### config.mk
export PLATFORM = asap7
export DESIGN_NAME = block_dispatcher
export DESIGN_NICKNAME = d
export VERILOG_FILES = /design/src/rtl/block_dispatcher.sv
export SDC_FILE = /design/constraint.sdc
export NUM_CORES = 1
export LEC_CHECK = 0
export BUFFER_PORTS_ARGS = -buffer_cell BUFx4_ASAP7_75t_R
export CORE_UTILIZATION = 45
export CORNER = WC
export CTS_BUF_LIST = BUFx16f_ASAP7_75t_R
export DETAILED_ROUTE_END_ITERATION = 16
export PLACE_DENSITY = 0.67
export SLEW_MARGIN = 40
export SYNTH_ARGS = -nofsm -noshare
export SYNTH_HDL_FRONTEND = slang
export SYNTH_SLANG_ARGS = --single-unit
### constraint.sdc
# times in ps, capacitances in fF
create_clock -name clock -period 1355 [get_ports clock]
set_clock_uncertainty 5 [all_clocks]
set_input_delay 203.25 -clock clock [delete_from_list [all_inputs] [get_ports clock]]
set_output_delay 203.25 -clock clock [all_outputs]
set_load 1 [all_outputs]
### src/rtl/block_dispatcher.sv
// Dynamic block dispatcher: hands kernel block indices to NUM_PB processing blocks as slots free up.
// Latency: first pb_start one edge after launch acceptance; then at most one dispatch per edge.
// Backpressure: launch_ready low outside IDLE; dispatch stalls while no slot is free in busy_mask.
//
// Ports:
//   clock, reset                  rising-edge clock, asynchronous active-high reset
//   launch_valid/launch_ready     kernel launch handshake; launch_blocks sampled on handshake
//   pb_finished[NUM_PB]           per-PB completion pulse for the block it was given
//   pb_start[NUM_PB]              per-PB start pulse; index in pb_block_idx[p*IDX_W +: IDX_W]
//   busy_mask[NUM_PB]             per-PB slot occupied
//   blocks_retired                completed blocks of the current kernel
//   kernel_done                   one-cycle pulse when every launched block has retired
//   err_spurious                  sticky: completion pulse seen on an idle slot
module block_dispatcher #(
    parameter int NUM_PB = 8,
    parameter int IDX_W  = 16
) (
    input  logic                    clock,
    input  logic                    reset,
    input  logic                    launch_valid,
    input  logic [IDX_W-1:0]        launch_blocks,
    output logic                    launch_ready,
    input  logic [NUM_PB-1:0]       pb_finished,
    output logic [NUM_PB-1:0]       pb_start,
    output logic [NUM_PB*IDX_W-1:0] pb_block_idx,
    output logic [NUM_PB-1:0]       busy_mask,
    output logic [IDX_W-1:0]        blocks_retired,
    output logic                    kernel_done,
    output logic                    err_spurious
);

    typedef enum logic [1:0] {
        ST_IDLE = 2'd0,
        ST_RUN  = 2'd1,
        ST_DONE = 2'd2
    } state_t;

    state_t                    state_q, state_d;
    logic [IDX_W-1:0]          total_q, total_d;
    logic [IDX_W-1:0]          next_idx_q, next_idx_d;
    logic [IDX_W-1:0]          retired_d;
    logic [NUM_PB-1:0]         busy_d;
    logic [NUM_PB-1:0]         start_d;
    logic [NUM_PB*IDX_W-1:0]   idx_d;
    logic                      done_d;
    logic                      err_d;

    logic [NUM_PB-1:0]         fin_hit;
    logic [NUM_PB-1:0]         fin_spur;
    logic [NUM_PB-1:0]         free_slots;
    logic [NUM_PB-1:0]         pick;
    logic [IDX_W-1:0]          fin_cnt;

    assign launch_ready = (state_q == ST_IDLE);

    // Finishes only count against occupied slots; anything else is a protocol error.
    assign fin_hit    = pb_finished & busy_mask;
    assign fin_spur   = pb_finished & ~busy_mask;
    assign free_slots = ~busy_mask;
    // Two's-complement trick isolates the lowest set bit: lowest-index free slot.
    assign pick       = free_slots & (~free_slots + NUM_PB'(1));

    always_comb begin
        fin_cnt = '0;
        for (int p = 0; p < NUM_PB; p++) begin
            fin_cnt = fin_cnt + IDX_W'(fin_hit[p]);
        end
    end

    always_ff @(posedge clock or posedge reset) begin
        if (reset) begin
            state_q        <= ST_IDLE;
            total_q        <= '0;
            next_idx_q     <= '0;
            blocks_retired <= '0;
            busy_mask      <= '0;
            pb_start       <= '0;
            pb_block_idx   <= '0;
            kernel_done    <= 1'b0;
            err_spurious   <= 1'b0;
        end else begin
            state_q        <= state_d;
            total_q        <= total_d;
            next_idx_q     <= next_idx_d;
            blocks_retired <= retired_d;
            busy_mask      <= busy_d;
            pb_start       <= start_d;
            pb_block_idx   <= idx_d;
            kernel_done    <= done_d;
            err_spurious   <= err_d;
        end
    end

    always_comb begin
        state_d    = state_q;
        total_d    = total_q;
        next_idx_d = next_idx_q;
        retired_d  = blocks_retired;
        busy_d     = busy_mask;
        start_d    = '0;
        idx_d      = pb_block_idx;
        done_d     = 1'b0;
        err_d      = err_spurious | (|fin_spur);

        case (state_q)
            ST_IDLE: begin
                if (launch_valid) begin
                    total_d    = launch_blocks;
                    next_idx_d = '0;
                    retired_d  = '0;
                    // A new kernel starts with a clean error flag; only this cycle's
                    // stray pulses can mark it.
                    err_d      = |fin_spur;
                    if (launch_blocks == '0) begin
                        state_d = ST_DONE;
                        done_d  = 1'b1;
                    end else begin
                        state_d = ST_RUN;
                    end
                end
            end

            ST_RUN: begin
                busy_d    = busy_mask & ~fin_hit;
                retired_d = blocks_retired + fin_cnt;
                // Dispatch looks only at the pre-edge busy_mask, so a slot freed this
                // edge is reused no earlier than the next one.
                if ((next_idx_q < total_q) && (|free_slots)) begin
                    start_d    = pick;
                    busy_d     = busy_d | pick;
                    next_idx_d = next_idx_q + IDX_W'(1);
                    for (int p = 0; p < NUM_PB; p++) begin
                        if (pick[p]) begin
                            idx_d[p*IDX_W +: IDX_W] = next_idx_q;
                        end
                    end
                end
                if (retired_d == total_q) begin
                    state_d = ST_DONE;
                    done_d  = 1'b1;
                end
            end

            ST_DONE: begin
                state_d = ST_IDLE;
            end

            default: begin
                state_d = ST_IDLE;
            end
        endcase
    end

endmodule

### asap7_excerpts/config.mk
# Some lines of asap7/config.mk
# A value set with ?= is a default, which the design's own settings replace.
export DONT_USE_CELLS          = *x1p*_ASAP7* *xp*_ASAP7*
export DONT_USE_CELLS          += SDF* ICG*
export MIN_ROUTING_LAYER       ?= M2
export MIN_CLK_ROUTING_LAYER   ?= M4
export MAX_ROUTING_LAYER       ?= M7
### asap7_excerpts/tech.lef
# Some lines of asap7/lef/asap7_tech_1x_201209.lef
LAYER M1
  TYPE ROUTING ;
  DIRECTION VERTICAL ;
  PITCH 0.036 ;
  WIDTH 0.018 ;
END M1
LAYER M2
  TYPE ROUTING ;
  DIRECTION HORIZONTAL ;
  WIDTH 0.018 ;
  PITCH 0.045 0.036 ;
END M2
LAYER M3
  TYPE ROUTING ;
  DIRECTION VERTICAL ;
  PITCH 0.036 ;
  WIDTH 0.018 ;
END M3
LAYER M4
  TYPE ROUTING ;
  DIRECTION HORIZONTAL ;
  PITCH 0.048 ;
  WIDTH 0.024 ;
END M4
LAYER M5
  TYPE ROUTING ;
  DIRECTION VERTICAL ;
  PITCH 0.048 ;
  WIDTH 0.024 ;
END M5
LAYER M6
  TYPE ROUTING ;
  DIRECTION HORIZONTAL ;
  PITCH 0.064 ;
  WIDTH 0.032 ;
END M6
LAYER M7
  TYPE ROUTING ;
  DIRECTION VERTICAL ;
  PITCH 0.064 ;
  WIDTH 0.032 ;
  TYPE ROUTING ;
  DIRECTION VERTICAL ;
END M7
# Some lines of asap7/lef/asap7sc7p5t_28_R_1x_220121a.lef
SITE asap7sc7p5t
  CLASS CORE ;
  SIZE 0.054 BY 0.270 ;
END asap7sc7p5t
### asap7_excerpts/setRC.tcl
# Some lines of asap7/setRC.tcl
# kohm/um and fF/um, for estimates until the routed wires are extracted.
set_layer_rc -layer M2 -resistance 4.62311E-02 -capacitance 1.84542E-01
set_layer_rc -layer M3 -resistance 3.63251E-02 -capacitance 1.53955E-01
set_layer_rc -layer M4 -resistance 2.03083E-02 -capacitance 1.89434E-01
set_layer_rc -layer M5 -resistance 1.93005E-02 -capacitance 1.71593E-01
set_layer_rc -layer M6 -resistance 1.18619E-02 -capacitance 1.76146E-01
set_layer_rc -layer M7 -resistance 1.25311E-02 -capacitance 1.47030E-01
set_wire_rc -signal -resistance 3.23151E-02 -capacitance 1.73323E-01
set_wire_rc -clock -resistance 5.13971E-02 -capacitance 1.44549E-01
### asap7_excerpts/cells.lib
/* Parts of the Liberty data used for synthesis and timing (excerpt, values as in the source).
   Cells: for some kinds of gate, the type with the most instances after synthesis (run 1). It also
   covers part of the worst setup path after layout (run 1). Delay tables are given for some arcs of
   that path, cut to the rows and columns near its slews and loads. Where several tables fit an
   arc's edges, the slowest sets its delay; tables that set no delay on this path are left out.
   Further tables are examples, with their first few index points only. Units and nominal
   conditions, the same in each file, are given once. Everything else is left out. */
/* asap7/lib/NLDM/asap7sc7p5t_INVBUF_RVT_SS_nldm_220122.lib.gz */
library (asap7sc7p5t_INVBUF_RVT_SS_nldm_211120) {
  delay_model : table_lookup;
  capacitive_load_unit (1,ff);
  leakage_power_unit : "1pW";
  time_unit : "1ps";
  voltage_unit : "1V";
  nom_temperature : 100;
  nom_voltage : 0.63;
  operating_conditions (PVT_0P63V_100C) {
    process : 1;
    temperature : 100;
    voltage : 0.63;
  }
  lu_table_template (delay_template_7x7_x1) {
    variable_1 : input_net_transition;
    variable_2 : total_output_net_capacitance;
  }
  cell (BUFx4_ASAP7_75t_R) {
    area : 0.10206;
    pin (Y) {
      direction : output;
      function : "A";
      timing () {
        related_pin : "A";
        timing_sense : positive_unate;
        timing_type : combinational;
        cell_rise (delay_template_7x7_x1) {
          index_1 ("5, 10");
          index_2 ("2.88, 5.76");
          values ( \
            "33.5128, 39.4729", \
            "35.2431, 41.2353" \
          );
        }
      }
    }
    pin (A) {
      direction : input;
      capacitance : 0.511385;
      rise_capacitance : 0.511385;
      fall_capacitance : 0.510635;
    }
  }
  cell (INVx1_ASAP7_75t_R) {
    area : 0.04374;
    leakage_power () {
      value : 707.158;
    }
    pin (Y) {
      direction : output;
      function : "!A";
      timing () {
        related_pin : "A";
        timing_sense : negative_unate;
        timing_type : combinational;
        cell_rise (delay_template_7x7_x1) {
          index_1 ("40, 80");
          index_2 ("1.44, 2.88");
          values ( \
            "26.8262, 36.9058", \
            "36.0015, 49.924" \
          );
        }
      }
    }
    pin (A) {
      direction : input;
      capacitance : 0.578766;
      rise_capacitance : 0.578766;
      fall_capacitance : 0.578112;
    }
  }
}
/* asap7/lib/NLDM/asap7sc7p5t_OA_RVT_SS_nldm_211120.lib.gz */
library (asap7sc7p5t_OA_RVT_SS_nldm_211120) {
  power_lut_template (power_template_7x7_x1) {
    variable_1 : input_transition_time;
    variable_2 : total_output_net_capacitance;
  }
  cell (OA21x2_ASAP7_75t_R) {
    area : 0.10206;
    leakage_power () {
      value : 2495.68;
    }
    pin (Y) {
      direction : output;
      function : "(A1 * B) + (A2 * B)";
      internal_power () {
        related_pin : "B";
        when : "(!A1 * A2)";
        rise_power (power_template_7x7_x1) {
          index_1 ("5, 10, 20");
          index_2 ("1.44, 2.88, 5.76");
          values ( \
            "0.137654, 0.143701, 0.149335", \
            "0.135728, 0.141562, 0.147293", \
            "0.132475, 0.137758, 0.143481" \
          );
        }
      }
    }
    pin (A1) {
      direction : input;
      capacitance : 0.513005;
      rise_capacitance : 0.508331;
      fall_capacitance : 0.513005;
    }
    pin (A2) {
      direction : input;
      capacitance : 0.542924;
      rise_capacitance : 0.542924;
      fall_capacitance : 0.542145;
    }
    pin (B) {
      direction : input;
      capacitance : 0.531608;
      rise_capacitance : 0.531608;
      fall_capacitance : 0.525547;
    }
  }
}
/* asap7/lib/NLDM/asap7sc7p5t_SEQ_RVT_SS_nldm_220123.lib */
library (asap7sc7p5t_SEQ_RVT_SS_nldm_220123) {
  power_lut_template (passive_power_template_7x1) {
    variable_1 : input_transition_time;
  }
  cell (DFFASRHQNx1_ASAP7_75t_R) {
    area : 0.37908;
    leakage_power () {
      value : 4004.39;
    }
    pin (QN) {
      direction : output;
      function : "IQN";
    }
    pin (CLK) {
      direction : input;
      capacitance : 0.433982;
      rise_capacitance : 0.433982;
      fall_capacitance : 0.433396;
      internal_power () {
        when : "(!D * !RESETN * !SETN * !QN)";
        rise_power (passive_power_template_7x1) {
          index_1 ("5, 10, 20");
          values ( \
            "0.212268, 0.210696, 0.208206" \
          );
        }
      }
    }
    pin (D) {
      direction : input;
      capacitance : 0.527811;
      rise_capacitance : 0.527811;
      fall_capacitance : 0.521693;
    }
    pin (RESETN) {
      direction : input;
      capacitance : 0.704025;
      rise_capacitance : 0.704025;
      fall_capacitance : 0.701066;
    }
    pin (SETN) {
      direction : input;
      capacitance : 1.02641;
      rise_capacitance : 1.02641;
      fall_capacitance : 1.0259;
    }
    ff (IQN,IQNN) {
      clear : "!SETN";
      clocked_on : "CLK";
      next_state : "!D";
      preset : "!RESETN";
    }
  }
}
/* asap7/lib/NLDM/asap7sc7p5t_SIMPLE_RVT_SS_nldm_211120.lib.gz */
library (asap7sc7p5t_SIMPLE_RVT_SS_nldm_211120) {
  lu_table_template (delay_template_7x7_x1) {
    variable_1 : input_net_transition;
    variable_2 : total_output_net_capacitance;
  }
  cell (AND5x1_ASAP7_75t_R) {
    area : 0.11664;
    pin (Y) {
      direction : output;
      function : "(A * B * C * D * E)";
      timing () {
        related_pin : "A";
        timing_sense : positive_unate;
        timing_type : combinational;
        cell_rise (delay_template_7x7_x1) {
          index_1 ("10, 20, 40, 80");
          index_2 ("5.76, 11.52");
          values ( \
            "85.2722, 123.07", \
            "87.4629, 125.267", \
            "92.9698, 130.766", \
            "103.052, 140.857" \
          );
        }
      }
    }
    pin (A) {
      direction : input;
      capacitance : 0.481024;
      rise_capacitance : 0.479277;
      fall_capacitance : 0.481024;
    }
    pin (B) {
      direction : input;
      capacitance : 0.433086;
      rise_capacitance : 0.433086;
      fall_capacitance : 0.423627;
    }
    pin (C) {
      direction : input;
      capacitance : 0.431762;
      rise_capacitance : 0.431762;
      fall_capacitance : 0.420615;
    }
    pin (D) {
      direction : input;
      capacitance : 0.431474;
      rise_capacitance : 0.431474;
      fall_capacitance : 0.420947;
    }
    pin (E) {
      direction : input;
      capacitance : 0.469494;
      rise_capacitance : 0.469494;
      fall_capacitance : 0.456673;
    }
  }
  cell (FAx1_ASAP7_75t_R) {
    area : 0.20412;
    pin (CON) {
      direction : output;
      function : "(!A * !B) + (!A * !CI) + (!B * !CI)";
    }
    pin (SN) {
      direction : output;
      function : "(A * B * !CI) + (A * !B * CI) + (!A * B * CI) + (!A * !B * !CI)";
      timing () {
        related_pin : "CON";
        timing_sense : negative_unate;
        timing_type : combinational_fall;
        when : "(A * B * !CI)";
        cell_fall (delay_template_7x7_x1) {
          index_1 ("40, 80, 160, 320");
          index_2 ("0.72, 1.44, 2.88, 5.76");
          values ( \
            "24.0216, 30.1571, 40.2189, 59.6543", \
            "32.0357, 40.5144, 53.7964, 74.6572", \
            "42.3928, 54.2927, 72.6105, 100.436", \
            "56.4104, 72.7694, 98.4662, 136.505" \
          );
        }
      }
    }
    pin (A) {
      direction : input;
      capacitance : 1.68142;
      rise_capacitance : 1.68142;
      fall_capacitance : 1.67812;
    }
    pin (B) {
      direction : input;
      capacitance : 1.83977;
      rise_capacitance : 1.83875;
      fall_capacitance : 1.83977;
    }
    pin (CI) {
      direction : input;
      capacitance : 1.3961;
      rise_capacitance : 1.3915;
      fall_capacitance : 1.3961;
    }
  }
  cell (NAND2x1_ASAP7_75t_R) {
    area : 0.08748;
    leakage_power () {
      value : 1019.9;
    }
    pin (Y) {
      direction : output;
      function : "(!A) + (!B)";
    }
    pin (A) {
      direction : input;
      capacitance : 0.924899;
      rise_capacitance : 0.924899;
      fall_capacitance : 0.89242;
    }
    pin (B) {
      direction : input;
      capacitance : 0.924444;
      rise_capacitance : 0.924352;
      fall_capacitance : 0.924444;
    }
  }
  cell (OR3x1_ASAP7_75t_R) {
    area : 0.08748;
    leakage_power () {
      value : 1201.74;
    }
    pin (Y) {
      direction : output;
      function : "(A) + (B) + (C)";
    }
    pin (A) {
      direction : input;
      capacitance : 0.549179;
      rise_capacitance : 0.549179;
      fall_capacitance : 0.548439;
    }
    pin (B) {
      direction : input;
      capacitance : 0.510903;
      rise_capacitance : 0.504309;
      fall_capacitance : 0.510903;
    }
    pin (C) {
      direction : input;
      capacitance : 0.511424;
      rise_capacitance : 0.50249;
      fall_capacitance : 0.511424;
    }
  }
  cell (XNOR2x2_ASAP7_75t_R) {
    area : 0.16038;
    pin (Y) {
      direction : output;
      function : "(A * B) + (!A * !B)";
      timing () {
        related_pin : "B";
        timing_sense : positive_unate;
        timing_type : combinational;
        when : "A";
        cell_fall (delay_template_7x7_x1) {
          index_1 ("10, 20, 40, 80, 160");
          index_2 ("1.44, 2.88");
          values ( \
            "41.0996, 46.6549", \
            "43.4133, 48.9818", \
            "48.033, 53.5825", \
            "56.0522, 61.7582", \
            "67.5541, 73.6291" \
          );
        }
      }
      timing () {
        related_pin : "B";
        timing_sense : negative_unate;
        timing_type : combinational;
        when : "!A";
        cell_fall (delay_template_7x7_x1) {
          index_1 ("10, 20, 40, 80, 160, 320");
          index_2 ("1.44, 2.88");
          values ( \
            "52.9318, 58.5412", \
            "55.9515, 61.5495", \
            "61.3654, 66.9726", \
            "69.093, 74.6678", \
            "80.7825, 86.3606", \
            "97.6364, 103.203" \
          );
        }
      }
    }
    pin (A) {
      direction : input;
      capacitance : 0.902191;
      rise_capacitance : 0.901377;
      fall_capacitance : 0.902191;
    }
    pin (B) {
      direction : input;
      capacitance : 0.858791;
      rise_capacitance : 0.858791;
      fall_capacitance : 0.773648;
    }
  }
}
The excerpt's cells in the synthesized netlist (run 1)
{"lib_cell": "INVx1", "count": 199, "total_area_um2": 8.704}
{"lib_cell": "DFFASRHQNx1", "count": 196, "total_area_um2": 74.300}
{"lib_cell": "OA21x2", "count": 156, "total_area_um2": 15.921}
{"lib_cell": "NAND2x1", "count": 120, "total_area_um2": 10.498}
{"lib_cell": "OR3x1", "count": 49, "total_area_um2": 4.287}
{"lib_cell": "XNOR2x2", "count": 29, "total_area_um2": 4.651}
{"lib_cell": "FAx1", "count": 5, "total_area_um2": 1.021}
{"lib_cell": "AND5x1", "count": 2, "total_area_um2": 0.233}
{"lib_cell": "types not in the excerpt (36)", "count": 293, "total_area_um2": 30.385}
{"lib_cell": "total", "count": 1049, "total_area_um2": 149.999}

Cell delays on the worst setup path of the routed design (run 1)
Extracted parasitics: loads include the wires, and delays are computed at the effective capacitance, not at the whole load.
{"block": "layout_launch", "path_kind": "input port to flip-flop", "port_arrival_ps": 203.2}
{"lib_cell": "BUFx4", "arc": "A->Y", "edges": "rise->rise", "wire_delay_in_ps": 0.1, "input_slew_ps": 0.2, "fanout": 3, "load_fF": 2.07, "cell_delay_ps": 30.1, "out_arrival_ps": 233.4}
{"lib_cell": "NAND2x1", "arc": "B->Y", "edges": "rise->fall", "wire_delay_in_ps": 0.2, "input_slew_ps": 17.9, "fanout": 1, "load_fF": 1.91, "cell_delay_ps": 18.7, "out_arrival_ps": 252.3}
{"lib_cell": "FAx1", "arc": "B->CON", "edges": "fall->rise", "wire_delay_in_ps": 0.1, "input_slew_ps": 27.9, "fanout": 5, "load_fF": 4.09, "cell_delay_ps": 81.2, "out_arrival_ps": 333.6}
{"lib_cell": "FAx1", "arc": "CON->SN", "edges": "rise->fall", "wire_delay_in_ps": 0.0, "input_slew_ps": 148.9, "fanout": 1, "load_fF": 1.44, "cell_delay_ps": 52.4, "out_arrival_ps": 386.0}
{"lib_cell": "FAx1", "arc": "CI->CON", "edges": "fall->rise", "wire_delay_in_ps": 0.1, "input_slew_ps": 74.7, "fanout": 1, "load_fF": 0.61, "cell_delay_ps": 45.8, "out_arrival_ps": 431.9}
{"lib_cell": "FAx1", "arc": "CON->SN", "edges": "rise->fall", "wire_delay_in_ps": 0.0, "input_slew_ps": 65.1, "fanout": 1, "load_fF": 0.63, "cell_delay_ps": 28.1, "out_arrival_ps": 460.0}
{"lib_cell": "INVx1", "arc": "A->Y", "edges": "fall->rise", "wire_delay_in_ps": 0.0, "input_slew_ps": 49.1, "fanout": 1, "load_fF": 1.54, "cell_delay_ps": 29.6, "out_arrival_ps": 489.7}
{"lib_cell": "FAx1", "arc": "CI->CON", "edges": "rise->fall", "wire_delay_in_ps": 0.1, "input_slew_ps": 35.1, "fanout": 7, "load_fF": 4.81, "cell_delay_ps": 66.3, "out_arrival_ps": 556.1}
{"lib_cell": "FAx1", "arc": "CON->SN", "edges": "fall->rise", "wire_delay_in_ps": 0.0, "input_slew_ps": 109.8, "fanout": 1, "load_fF": 0.69, "cell_delay_ps": 39.6, "out_arrival_ps": 595.7}
{"lib_cell": "INVx1", "arc": "A->Y", "edges": "rise->fall", "wire_delay_in_ps": 0.1, "input_slew_ps": 55.7, "fanout": 1, "load_fF": 1.44, "cell_delay_ps": 26.9, "out_arrival_ps": 622.7}
{"lib_cell": "FAx1", "arc": "CI->CON", "edges": "fall->rise", "wire_delay_in_ps": 0.1, "input_slew_ps": 28.2, "fanout": 7, "load_fF": 4.41, "cell_delay_ps": 82.1, "out_arrival_ps": 704.9}
{"lib_cell": "INVx1", "arc": "A->Y", "edges": "rise->fall", "wire_delay_in_ps": 0.6, "input_slew_ps": 155.2, "fanout": 3, "load_fF": 2.42, "cell_delay_ps": 54.0, "out_arrival_ps": 759.5}
{"lib_cell": "FAx1", "arc": "CI->CON", "edges": "fall->rise", "wire_delay_in_ps": 0.1, "input_slew_ps": 61.0, "fanout": 3, "load_fF": 2.17, "cell_delay_ps": 63.7, "out_arrival_ps": 823.3}
{"lib_cell": "XNOR2x2", "arc": "B->Y", "edges": "rise->fall", "wire_delay_in_ps": 0.2, "input_slew_ps": 96.4, "fanout": 1, "load_fF": 1.00, "cell_delay_ps": 69.8, "out_arrival_ps": 893.3}
{"lib_cell": "XNOR2x2", "arc": "B->Y", "edges": "fall->fall", "wire_delay_in_ps": 0.1, "input_slew_ps": 18.5, "fanout": 2, "load_fF": 2.06, "cell_delay_ps": 45.4, "out_arrival_ps": 938.8}
{"lib_cell": "XNOR2x2", "arc": "B->Y", "edges": "fall->rise", "wire_delay_in_ps": 0.1, "input_slew_ps": 22.2, "fanout": 1, "load_fF": 0.52, "cell_delay_ps": 44.1, "out_arrival_ps": 983.0}
{"lib_cell": "AND5x1", "arc": "E->Y", "edges": "rise->rise", "wire_delay_in_ps": 0.0, "input_slew_ps": 14.2, "fanout": 1, "load_fF": 0.72, "cell_delay_ps": 60.7, "out_arrival_ps": 1043.8}
{"lib_cell": "AND4x1", "arc": "B->Y", "edges": "rise->rise", "wire_delay_in_ps": 0.1, "input_slew_ps": 25.0, "fanout": 1, "load_fF": 1.32, "cell_delay_ps": 51.1, "out_arrival_ps": 1095.0}
{"lib_cell": "AND5x1", "arc": "A->Y", "edges": "rise->rise", "wire_delay_in_ps": 0.2, "input_slew_ps": 31.2, "fanout": 2, "load_fF": 1.14, "cell_delay_ps": 60.2, "out_arrival_ps": 1155.4}
{"lib_cell": "AND3x1", "arc": "C->Y", "edges": "rise->rise", "wire_delay_in_ps": 0.0, "input_slew_ps": 30.4, "fanout": 2, "load_fF": 1.14, "cell_delay_ps": 42.8, "out_arrival_ps": 1198.3}
{"lib_cell": "OA21x2", "arc": "A1->Y", "edges": "rise->rise", "wire_delay_in_ps": 0.1, "input_slew_ps": 28.6, "fanout": 1, "load_fF": 0.61, "cell_delay_ps": 34.7, "out_arrival_ps": 1233.0}
{"block": "layout_capture", "arrival_ps": 1233.1, "required_time_ps": 1395.6, "setup_slack_ps": 162.6}

==> summary.md, run 1 <==
| Metric | Value |
|---|---|
| HPWL Detailed | 2.59 mm |
| Tmin final | 1192 ps |
| Wirelength per Cell | 2.16 µm |
| Mapped Cells | 1049 |
| Antenna cells | 0 |
| Setup crit end kind | register |
| Detailed router's first-iteration violation count | 316 |
| Resized Gates After CTS | 0 |
| Max-cap violations | 0 |
| Placement Rows | 67 |
| FMAX | 839 MHz |
| H-tree depth | 4 |
| Leak | 2.28 µW |
| CORE AREA | 329 µm² |
| Routability cong. | 0.561 |
| Chip height | 20.3 µm |
| Routed wl M3 | 1.70 mm |
| Drt pass-1 iters | 5 |
| Worst Hold Class | reg2reg |
| Total number of clock tree sinks | 196 |
| Final wirelength | 3.40 mm |
| Synth warn | 1 |
| Sum Neg Setup Slack | 0 ps |
| Post-Syn Area | 150 µm² |
| Vias | 10720 |
| Yosys cell types | 44 |
| Area leader, netlist | DFFASRHQNx1 |
| Clk Latency, worst-skew pair | 85 ps |
| Synth top area cells | DFFASRHQNx1 50%, OA21x2 11%, NAND2x1 7.0% |
| Post-CTS setup buffer count | 0 |
| Arrival time worst endpoint | 1233 ps |
| IO buf count | 189 |
| GRT Util Overall | 0.100 |
| Vias per Instance | 6.81 |
| Ports | 190 |
| DP Area | 180 µm² |
| Fin area | 188 µm² |
| FFs w/ async S/R, synth | 1.00 |
| Die X-Extent | 20.3 µm |
| Register bit total from synthesis | 196 |
| Outcome | completed |
| First-pass GRT wire length | 5.15 mm |
| Share of the synthesized area in the top cell type | 0.495 |
| DRC violations left | 0 |
| Worst path max stage delay | 134 ps |
| Pwr/cell area | 2370 mW/mm² |
| Most instantiated cells after synthesis | 199 x INVx1, 196 x DFFASRHQNx1, 156 x OA21x2 |
| CP max stage cell | FAx1 |
| Sequential cell area fraction in the yosys report | 0.495 |
| Worst-margin pin slew | 185 ps |
| Die area | 410 µm² |
| Period utilization | 0.880 |
| Largest net degree at the start of global routing | 93 |
| Clk pin slew, worst setup/hold paths | 17 ps |
| Initial Utilization | 0.456 |
| Crit path cell chain | BUFx4 -> NAND2x1 -> FAx1 -> FAx1 -> INVx1 -> FAx1 -> INVx1 -> FAx1 -> INVx1 -> FAx1 -> XNOR2x2 -> XNOR2x2 -> XNOR2x2 -> AND5x1 -> AND4x1 -> AND5x1 -> AND3x1 -> OA21x2 |
| CTS Buf Count | 17 |
| Type of origin of the critical path | primary input |
| Hold Vio Cnt, Final | 0 |
| Slew headroom | 0.421 |
| Remaining Overflow, GRT | 0 |
| Unrepaired setup endpoints after global routing | false |
| Pre-CTS setup slack | 49.0 ps |
| Critical path peak fanout | 7 |
| Syn avg cell area | 0.143 µm² |
| Hold_buf cts | 0 |
| Root buffer cell | BUFx16f |
| Number of global-route vias before repair | 9369 |
| Wire length on M2 | 1.24 mm |
| Final setup violation count | 0 |
| Peak supply drop | 1230 µV |
| Max-slew violations | 0 |
| Area delta synth->final | 25.5% |
| Final WS setup | 163 ps |
| Worst EP required | 1396 ps |
| Power, Total | 447 µW |
| Nets@finish | 1462 |
| Hold slack | 97.1 ps |
| CTS tree | built |
| Top cell by count, worst path | FAx1 |
| CTS Buffer Depth | 2 |
| WL M4 | 364 µm |
| Share of layout cells above drive strength 1 | 0.373 |
| CP Class | in2reg |
| Most common cell in the synthesized netlist | INVx1 |
| Predominant post-synthesis flop cell | DFFASRHQNx1 |
| Post-DRT Antenna Nets | 0 |
==> state kept, by name (all words and copies together) (netlist names) <==
name,flops
state_q,2
busy_mask,8
kernel_done,1
pb_block_idx,128
blocks_retired,16
total_q,16
next_idx_q,16
err_spurious,1
pb_start,8
==> final cells by class <==
type                    count  area (µm²)
clock buffers              17        5.45
clock inverters            13        1.33
fillers                  1786         141
inverters                 204        9.07
multi-input cells         571        60.0
flip-flops and latches    196        74.3
well taps                 134        3.91
tie cells                 196        8.57
repair buffers            244        25.6
==> critical path, delay by kind of cell <==
| kind | cells | cell delay [ps] |
|---|---|---|
| AND/OR/NAND/NOR | 5 | 234 |
| AO/OA/AOI/OAI | 1 | 35 |
| XOR/XNOR | 3 | 159 |
| adder cells (fa/ha/maj) | 5 | 459 |
| buffers and inverters | 4 | 141 |
==> routing by layer <==
| layer | track usage | part of all wire | vias to the layer above |
|---|---|---|---|
| M6 | 0 | 0 | 0 |
| M3 | 0.205 | 0.50 | 727 |
| M5 | 0.0248 | 0.029 | 0 |
| M2 | 0.236 | 0.36 | 5978 |
| M4 | 0.0256 | 0.11 | 125 |
| M1 | - | - | 3890 |
| M7 | 0 | 0 | - |
==> final timing paths <==
check	slack, ps	start	endpoint	cells past startpoint
setup / recovery	163	pb_finished[2]	state_q[1]	18
hold / removal	97	busy_mask[3]	busy_mask[3]	1
setup reg to reg	165	busy_mask[0]	state_q[1]	18
hold reg to reg	97	busy_mask[3]	busy_mask[3]	1
max in group asynchronous	995	reset	blocks_retired[1]	5
min in group asynchronous	140	reset	pb_block_idx[80]	2
==> where the power goes <==
group          switching, µW  internal [µW]  total [µW]
Combinational           69.9           90.9         163
Clock                   53.8           70.8         125
Sequential              14.8            144         160
==> placed cells by master, fill, tap and decap left out, drive strengths merged, types with 10 or more instances in the layout <==
master	n
AND2	18
AND3	15
AO21	27
AOI21	10
BUF	261
DFFASRHQN	196
INV	216
NAND2	121
NOR2	12
OA21	156
OA211	14
OAI21	15
OR2	19
OR3	49
OR4	10
TIEHI	196
XNOR2	31
==> metrics by stage <==
| step | utilization | cells |
|---|---|---|
| after floorplan | - | 1244 |
| after global placement | 0.535 | 1500 |
| after detailed placement | 0.546 | 1533 |
| after CTS | 0.566 | 1563 |
| after global routing | 0.572 | 1575 |
| final | 0.572 | 1575 |
==> cell families (layout without fill, tap and decap cells) <==
logic type / Yosys count / after routing / share of synthesized area
buffers and inverters: 281 / 478 / 0.104
and+or+nand+nor: 267 / 267 / 0.163
AOI/OAI and AO/OA: 256 / 256 / 0.185
DFF: 196 / 196 / 0.495
xor gates and xnor gates: 37 / 37 / 0.0398
adders and majority gates: 11 / 11 / 0.0121
other: 1 / 196 / 0.000292
Note: power is estimated with default switching activity, not from simulation.
==> inputs of run 2 (changes only) <==
--- a/config.mk
+++ b/config.mk
@@ -10,7 +10,7 @@
 export CORNER = WC
 export CTS_BUF_LIST = BUFx16f_ASAP7_75t_R
 export DETAILED_ROUTE_END_ITERATION = 16
-export PLACE_DENSITY = 0.67
+export PLACE_DENSITY = 0.7
 export SLEW_MARGIN = 40
 export SYNTH_ARGS = -nofsm -noshare
 export SYNTH_HDL_FRONTEND = slang
==> constraint.sdc (replaced) <==
# times in ps, capacitances in fF
create_clock -name clock -period 1010 [get_ports clock]
set_clock_uncertainty 5 [all_clocks]
set_input_delay 151.5 -clock clock [delete_from_list [all_inputs] [get_ports clock]]
set_output_delay 151.5 -clock clock [all_outputs]
set_load 1 [all_outputs]
==> run 2 against run 1 <==
Global-route usage is 0.40 points higher. Largest power group unchanged. Count of clock-buffer cells in the layout stayed put. Non-clock buffer count is 20 higher. Sequential power is 34% higher. Clock power is 34% higher. Largest cell class unchanged. Total power is 37% higher. Via count is 1.7% higher. Sequential share of layout area is 0.28 points lower. The flow now finishes with violations (negative setup slack). Setup slack worse by 180 ps. Critical path type is now reg2reg. Flip-flop and latch count stayed put.
==> summary.md, run 2 (same netlist as run 1, synthesis figures left out) <==
| Metric | Value |
|---|---|
| Arrival time worst endpoint | 1070 ps |
| Outcome | finished, violations left |
| Slew headroom | 0.430 |
| Remaining Overflow, GRT | 0 |
| Wirelength per Cell | 2.22 µm |
| Detailed router's first-iteration violation count | 222 |
| Largest net degree at the start of global routing | 59 |
| Share of layout cells above drive strength 1 | 0.383 |
| Initial Utilization | 0.456 |
| Antenna cells | 0 |
| Leak | 2.29 µW |
| Setup crit end kind | register |
| Placement Rows | 67 |
| CTS tree | built |
| Worst EP required | 1053 ps |
| Vias per Instance | 6.84 |
| Max-cap violations | 0 |
| Root buffer cell | BUFx16f |
| CP Class | reg2reg |
| Worst Hold Class | in2async |
| Layout fillers | 1736 |
| Area delta synth->final | 26.4% |
| Post-layout util | 0.576 |
| DRC violations left | 0 |
| Final WS setup | -16.4 ps |
| FMAX | 974 MHz |
| Critical path peak fanout | 2 |
| Die area | 410 µm² |
| FF+latch area | 74.3 µm² |
| Top reg by flops | pb_block_idx |
| Vias | 10904 |
| Peak supply drop | 1900 µV |
| Final setup violation count | 2 |
| Total number of clock tree sinks | 196 |
| Worst-margin pin slew | 183 ps |
| Routability cong. | 0.589 |
| Drt pass-1 iters | 4 |
| Chip height | 20.3 µm |
| Max-slew violations | 0 |
| Period utilization | 1.02 |
| Number of global-route vias before repair | 9581 |
| CORE AREA | 329 µm² |
| Commonest non-fill, non-tap cell in the layout | INVx1 |
| Nets@finish | 1482 |
| M3 Use GR | 0.210 |
| Multi-input gate area | 60.3 µm² |
| First-pass GRT wire length | 5.35 mm |
| Sum Neg Setup Slack | -32.2 ps |
| Commonest cells after routing, fill and taps aside | 198 x INVx1, 196 x DFFASRHQNx1, 196 x TIEHIx1 |
| Die X-Extent | 20.3 µm |
| IO buf count | 189 |
| Post-DRT Antenna Nets | 0 |
| CTS Buf Count | 17 |
| Global-route layer with the greatest usage | M2 |
| GRT Util Overall | 0.104 |
| HPWL Detailed | 2.70 mm |
| Type of origin of the critical path | register |
| CTS Buffer Depth | 2 |
| Unrepaired setup endpoints after global routing | true |
| Tmin final | 1026 ps |
| Ports | 190 |
| H-tree depth | 4 |
| Pwr/cell area | 3230 mW/mm² |
| Clk pin slew, worst setup/hold paths | 19 ps |
| Max reg flops | 128 |
| M2 Use GR | 0.247 |
| Failing checks | negative setup slack |
| Clk Latency, worst-skew pair | 88 ps |
| Final wirelength | 3.54 mm |
| M4 Resource Use GR | 0.0282 |
| Hold Vio Cnt, Final | 0 |
-- run 2: timing repair --
action                                 in CTS  in global routing
hold buffers                                0                  0
setup endpoints to repair                   6                  3
endpoints found under the hold margin       0                  0
setup buffers                               7                  2
pin swaps                                   7                  4
gates resized for setup                     3                  4
cloned                                      0                  0
-- run 2: worst max-delay path: stages, from the launching register on --
cell         delay, ps
DFFASRHQNx1         91
INVx1               28
NAND2x1             25
FAx1                94
FAx1                91
INVx1               29
FAx1                70
INVx1               28
FAx1                48
INVx1               36
FAx1                50
XNOR2x2             67
XNOR2x2             43
XNOR2x2             43
AND5x1              61
AND4x1              51
AND5x2              52
AND3x1              42
OA21x2              35
-- run 2: path summary, 6_finish.rpt --
path | startpoint | endpoint | slack, ps | cells past startpoint
setup / recovery | busy_mask[2] | state_q[1] | -16 | 18
hold / removal | reset | pb_block_idx[118] | 93 | 2
setup reg to reg | busy_mask[2] | state_q[1] | -16 | 18
hold reg to reg | busy_mask[3] | busy_mask[3] | 96 | 1
max in group asynchronous | reset | total_q[2] | 654 | 5
min in group clock | busy_mask[3] | busy_mask[3] | 96 | 1
-- run 2: metal layers --
metal / vias to the layer above / wire length [µm]
M5: 0 / 114
M7: - / 0
M2: 6111 / 1290
M1: 3930 / -
M4: 112 / 399
M6: 0 / 0
M3: 751 / 1740
-- run 2: where the power goes --
group / switching [µW] / internal, µW / leakage [µW]
clock: 71.8 / 94.6 / 0.136
sequential: 19.7 / 194 / 0.463
combinational: 98.0 / 132 / 1.69
total: 190 / 420 / 2.29
-- run 2: area by class of cell --
cell class | count | area share
Inverter | 204 | 0.0481
Timing Repair Buffer | 264 | 0.140
Tie cell | 196 | 0.0452
Tap cell | 134 | 0.0206
Clock inverter | 13 | 0.00777
Sequential cell | 196 | 0.392
Clock buffer | 17 | 0.0288
Multi-Input combinational cell | 571 | 0.318
-- run 2: per-stage QoR --
| stage | total power (µW) | instances | cell area, µm² | setup slack [ps] | hold WS, ps |
|---|---|---|---|---|---|
| after global placement | 440 | 1534 | 179 | -119 | 92.8 |
| after floorplan | 363 | 1244 | 159 | -137 | 86.1 |
| after global routing | 632 | 1595 | 190 | -58.2 | 93.3 |
| after CTS | 612 | 1593 | 189 | -18.1 | 96.3 |
| after detailed placement | 444 | 1556 | 182 | -146 | 96.1 |
| final | 612 | 1595 | 190 | -16.4 | 93.1 |
==> inputs of run 3 (changes only) <==
--- a/config.mk
+++ b/config.mk
@@ -6,6 +6,7 @@
 export NUM_CORES = 1
 export LEC_CHECK = 0
 export BUFFER_PORTS_ARGS = -buffer_cell BUFx4_ASAP7_75t_R
+export CORE_ASPECT_RATIO = 1.5
 export CORE_UTILIZATION = 45
 export CORNER = WC
 export CTS_BUF_LIST = BUFx16f_ASAP7_75t_R
==> run 3 against run 2 <==
The flow still finishes with violations (negative setup slack). Critical path type unchanged. Count of clock-buffer cells in the layout stayed put. Via count is 0.46% higher. Setup slack worse by 0.78 ps. Maximum frequency hardly changed. Clock power is 8% higher.
==> summary.md, run 3 (same netlist as run 1, synthesis figures left out) <==
| Metric | Value |
|---|---|
| Outcome | finished, violations left |
| Failing checks | negative setup slack |
| IO buf count | 189 |
| Max reg flops | 128 |
| Cell-internal power | 423 µW |
| Post-DRT Antenna Nets | 0 |
| Critical path peak fanout | 3 |
| Remaining Overflow, GRT | 0 |
| Leak | 2.30 µW |
| Worst-case reg-to-reg path depth | 19 |
| Reg2Reg Launch Point | busy_mask[2] |
| Tmin final | 1027 ps |
| DRC violations left | 0 |
| Peak supply drop | 1750 µV |
| CTS Buf Count | 17 |
| First-pass GRT wire length | 5.55 mm |
| Period utilization | 1.02 |
| Die X-Extent | 16.9 µm |
| Wirelength per Cell | 2.26 µm |
| Pwr/cell area | 3270 mW/mm² |
| Multi-input gate area | 60.2 µm² |
| WP buf/inv | 5 |
| Commonest cells after routing, fill and taps aside | 197 x INVx1, 196 x DFFASRHQNx1, 196 x TIEHIx1 |
| Number of global-route vias before repair | 10057 |
| HPWL Detailed | 2.84 mm |
| Comb power frac | 0.371 |
| Reg-to-reg endpoint | kernel_done |
| Type of origin of the critical path | register |
| Reg2Reg Setup Slack | -17 ps |
| Worst-margin pin slew | 183 ps |
| Root buffer cell | BUFx16f |
| Final Non-Filler Cells | 1634 |
| Setup crit end kind | register |
| DP Area | 182 µm² |
| Routed wl M3 | 2.04 mm |
| Worst path max stage delay | 94 ps |
| FMAX | 974 MHz |
| Cell family with most CP delay | adder cells |
| Detailed router's first-iteration violation count | 202 |
| Final setup violation count | 3 |
| Top cell by count, worst path | FAx1 |
| Vias | 10954 |
| Die area | 412 µm² |
| Area delta synth->final | 28.1% |
| CTS Buffer Depth | 2 |
| Final wirelength | 3.70 mm |
| GRT Util Overall | 0.109 |
| WL M4 | 326 µm |
| CP Class | reg2reg |
| H-tree depth | 4 |
| Chip height | 24.4 µm |
| Hold slack | 83.0 ps |
| Wire length on M2 | 1.17 mm |
| Placement Rows | 82 |
| Routability cong. | 0.577 |
| Final WS setup | -17.2 ps |
| Worst EP required | 1059 ps |
| Share of layout cells above drive strength 1 | 0.387 |
| Hold_buf cts | 0 |
| Total number of clock tree sinks | 196 |
| Drt pass-1 iters | 4 |
| Switching power total | 202 µW |
| Nets@finish | 1489 |
| Pre-CTS setup slack | -125 ps |
| CTS tree | built |
| Unrepaired setup endpoints after global routing | true |
| Clock share of power | 0.287 |
| Ports | 190 |
| Max-cap violations | 0 |
| Largest net degree at the start of global routing | 71 |
| Vias per Instance | 6.70 |
| Sw Share | 0.322 |
| Fin area | 192 µm² |
| Cell depth of the worst setup path | 19 |
| Commonest non-fill, non-tap cell in the layout | INVx1 |
| CP startpoint | busy_mask[2] |
| Initial Utilization | 0.456 |
| Max-slew violations | 0 |
| Clk pin slew, worst setup/hold paths | 21 ps |
| Crit path cell chain | INVx1 -> NAND2x1 -> FAx1 -> BUFx3 -> FAx1 -> INVx1 -> FAx1 -> INVx1 -> FAx1 -> INVx1 -> FAx1 -> XNOR2x2 -> XNOR2x2 -> XNOR2x2 -> AND5x1 -> AND4x1 -> AND5x2 -> AND3x1 -> OA21x2 |
| Layout fillers | 1694 |
| Worst Hold Class | in2async |
| FF+latch area | 74.3 µm² |
| Antenna cells | 0 |
| Arrival time worst endpoint | 1076 ps |
| Clk Latency, worst-skew pair | 88 ps |
| CP max stage cell | DFFASRHQNx1 |
| Power, Total | 628 µW |
| Seq pwr share | 0.341 |
| CORE AREA | 329 µm² |
| Hold Vio Cnt, Final | 0 |
| Placed cells | 1588 |
| Crit path capture | kernel_done |
| Slew headroom | 0.427 |
| Top reg by flops | pb_block_idx |
[run 3: timing repair]
| action | CTS | global route |
|---|---|---|
| resized for setup | 1 | 2 |
| pin swaps | 13 | 5 |
| setup endpoints to repair | 5 | 3 |
| setup buffers | 3 | 7 |
[run 3: worst min path at each step]
stage,from,to,cells after the start
final,reset,pb_block_idx[6],2
after global routing,reset,pb_block_idx[6],2
after CTS,reset,pb_block_idx[6],2
after detailed placement,busy_mask[3],busy_mask[3],1
after global placement,busy_mask[3],busy_mask[3],1
after floorplan,busy_mask[3],busy_mask[3],1
[run 3: worst register-to-register path, stage by stage (launching register included)]
cell         delay [ps]
DFFASRHQNx1          94
INVx1                29
NAND2x1              23
FAx1                 81
BUFx3                38
FAx1                 70
INVx1                26
FAx1                 61
INVx1                28
FAx1                 47
INVx1                37
FAx1                 58
XNOR2x2              72
XNOR2x2              46
XNOR2x2              44
AND5x1               56
AND4x1               51
AND5x2               52
AND3x1               43
OA21x2               34
[run 3: power groups by stage]
stage	Sequential (µW)	Clock (µW)	Combinational (µW)
finish	214	181	233
global route	216	187	245
CTS	214	182	231
detailed placement	217	0	229
global placement	217	0	227
floorplan	210	0	152
[run 3: cell type report]
| class | count | share of cell area |
|---|---|---|
| Timing Repair Buffer | 271 | 0.140 |
| Tap cell | 164 | 0.0249 |
| Clock buffer | 17 | 0.0284 |
| Inverter | 204 | 0.0474 |
| Clock inverter | 15 | 0.0149 |
| Tie cell | 196 | 0.0446 |
| Multi-Input combinational cell | 571 | 0.313 |
| Sequential cell | 196 | 0.387 |
[run 3: metal layers]
| layer | global-route usage | vias to the layer above | share of wire |
|---|---|---|---|
| M1 | - | 3946 | - |
| M2 | 0.219 | 6171 | 0.32 |
| M3 | 0.247 | 691 | 0.55 |
| M4 | 0.0287 | 146 | 0.088 |
| M5 | 0.0356 | 0 | 0.043 |
| M6 | 0 | 0 | 0 |
| M7 | 0 | - | 0 |
[run 3: metrics by stage]
stage | utilization | TNS, ps
4_1_cts | 0.580 | -23.8
3_5_place_dp | 0.554 | -543
6_report | 0.585 | -37.2
2_1_floorplan | - | -460
3_3_place_gp | 0.546 | -400
5_1_grt | 0.585 | -115
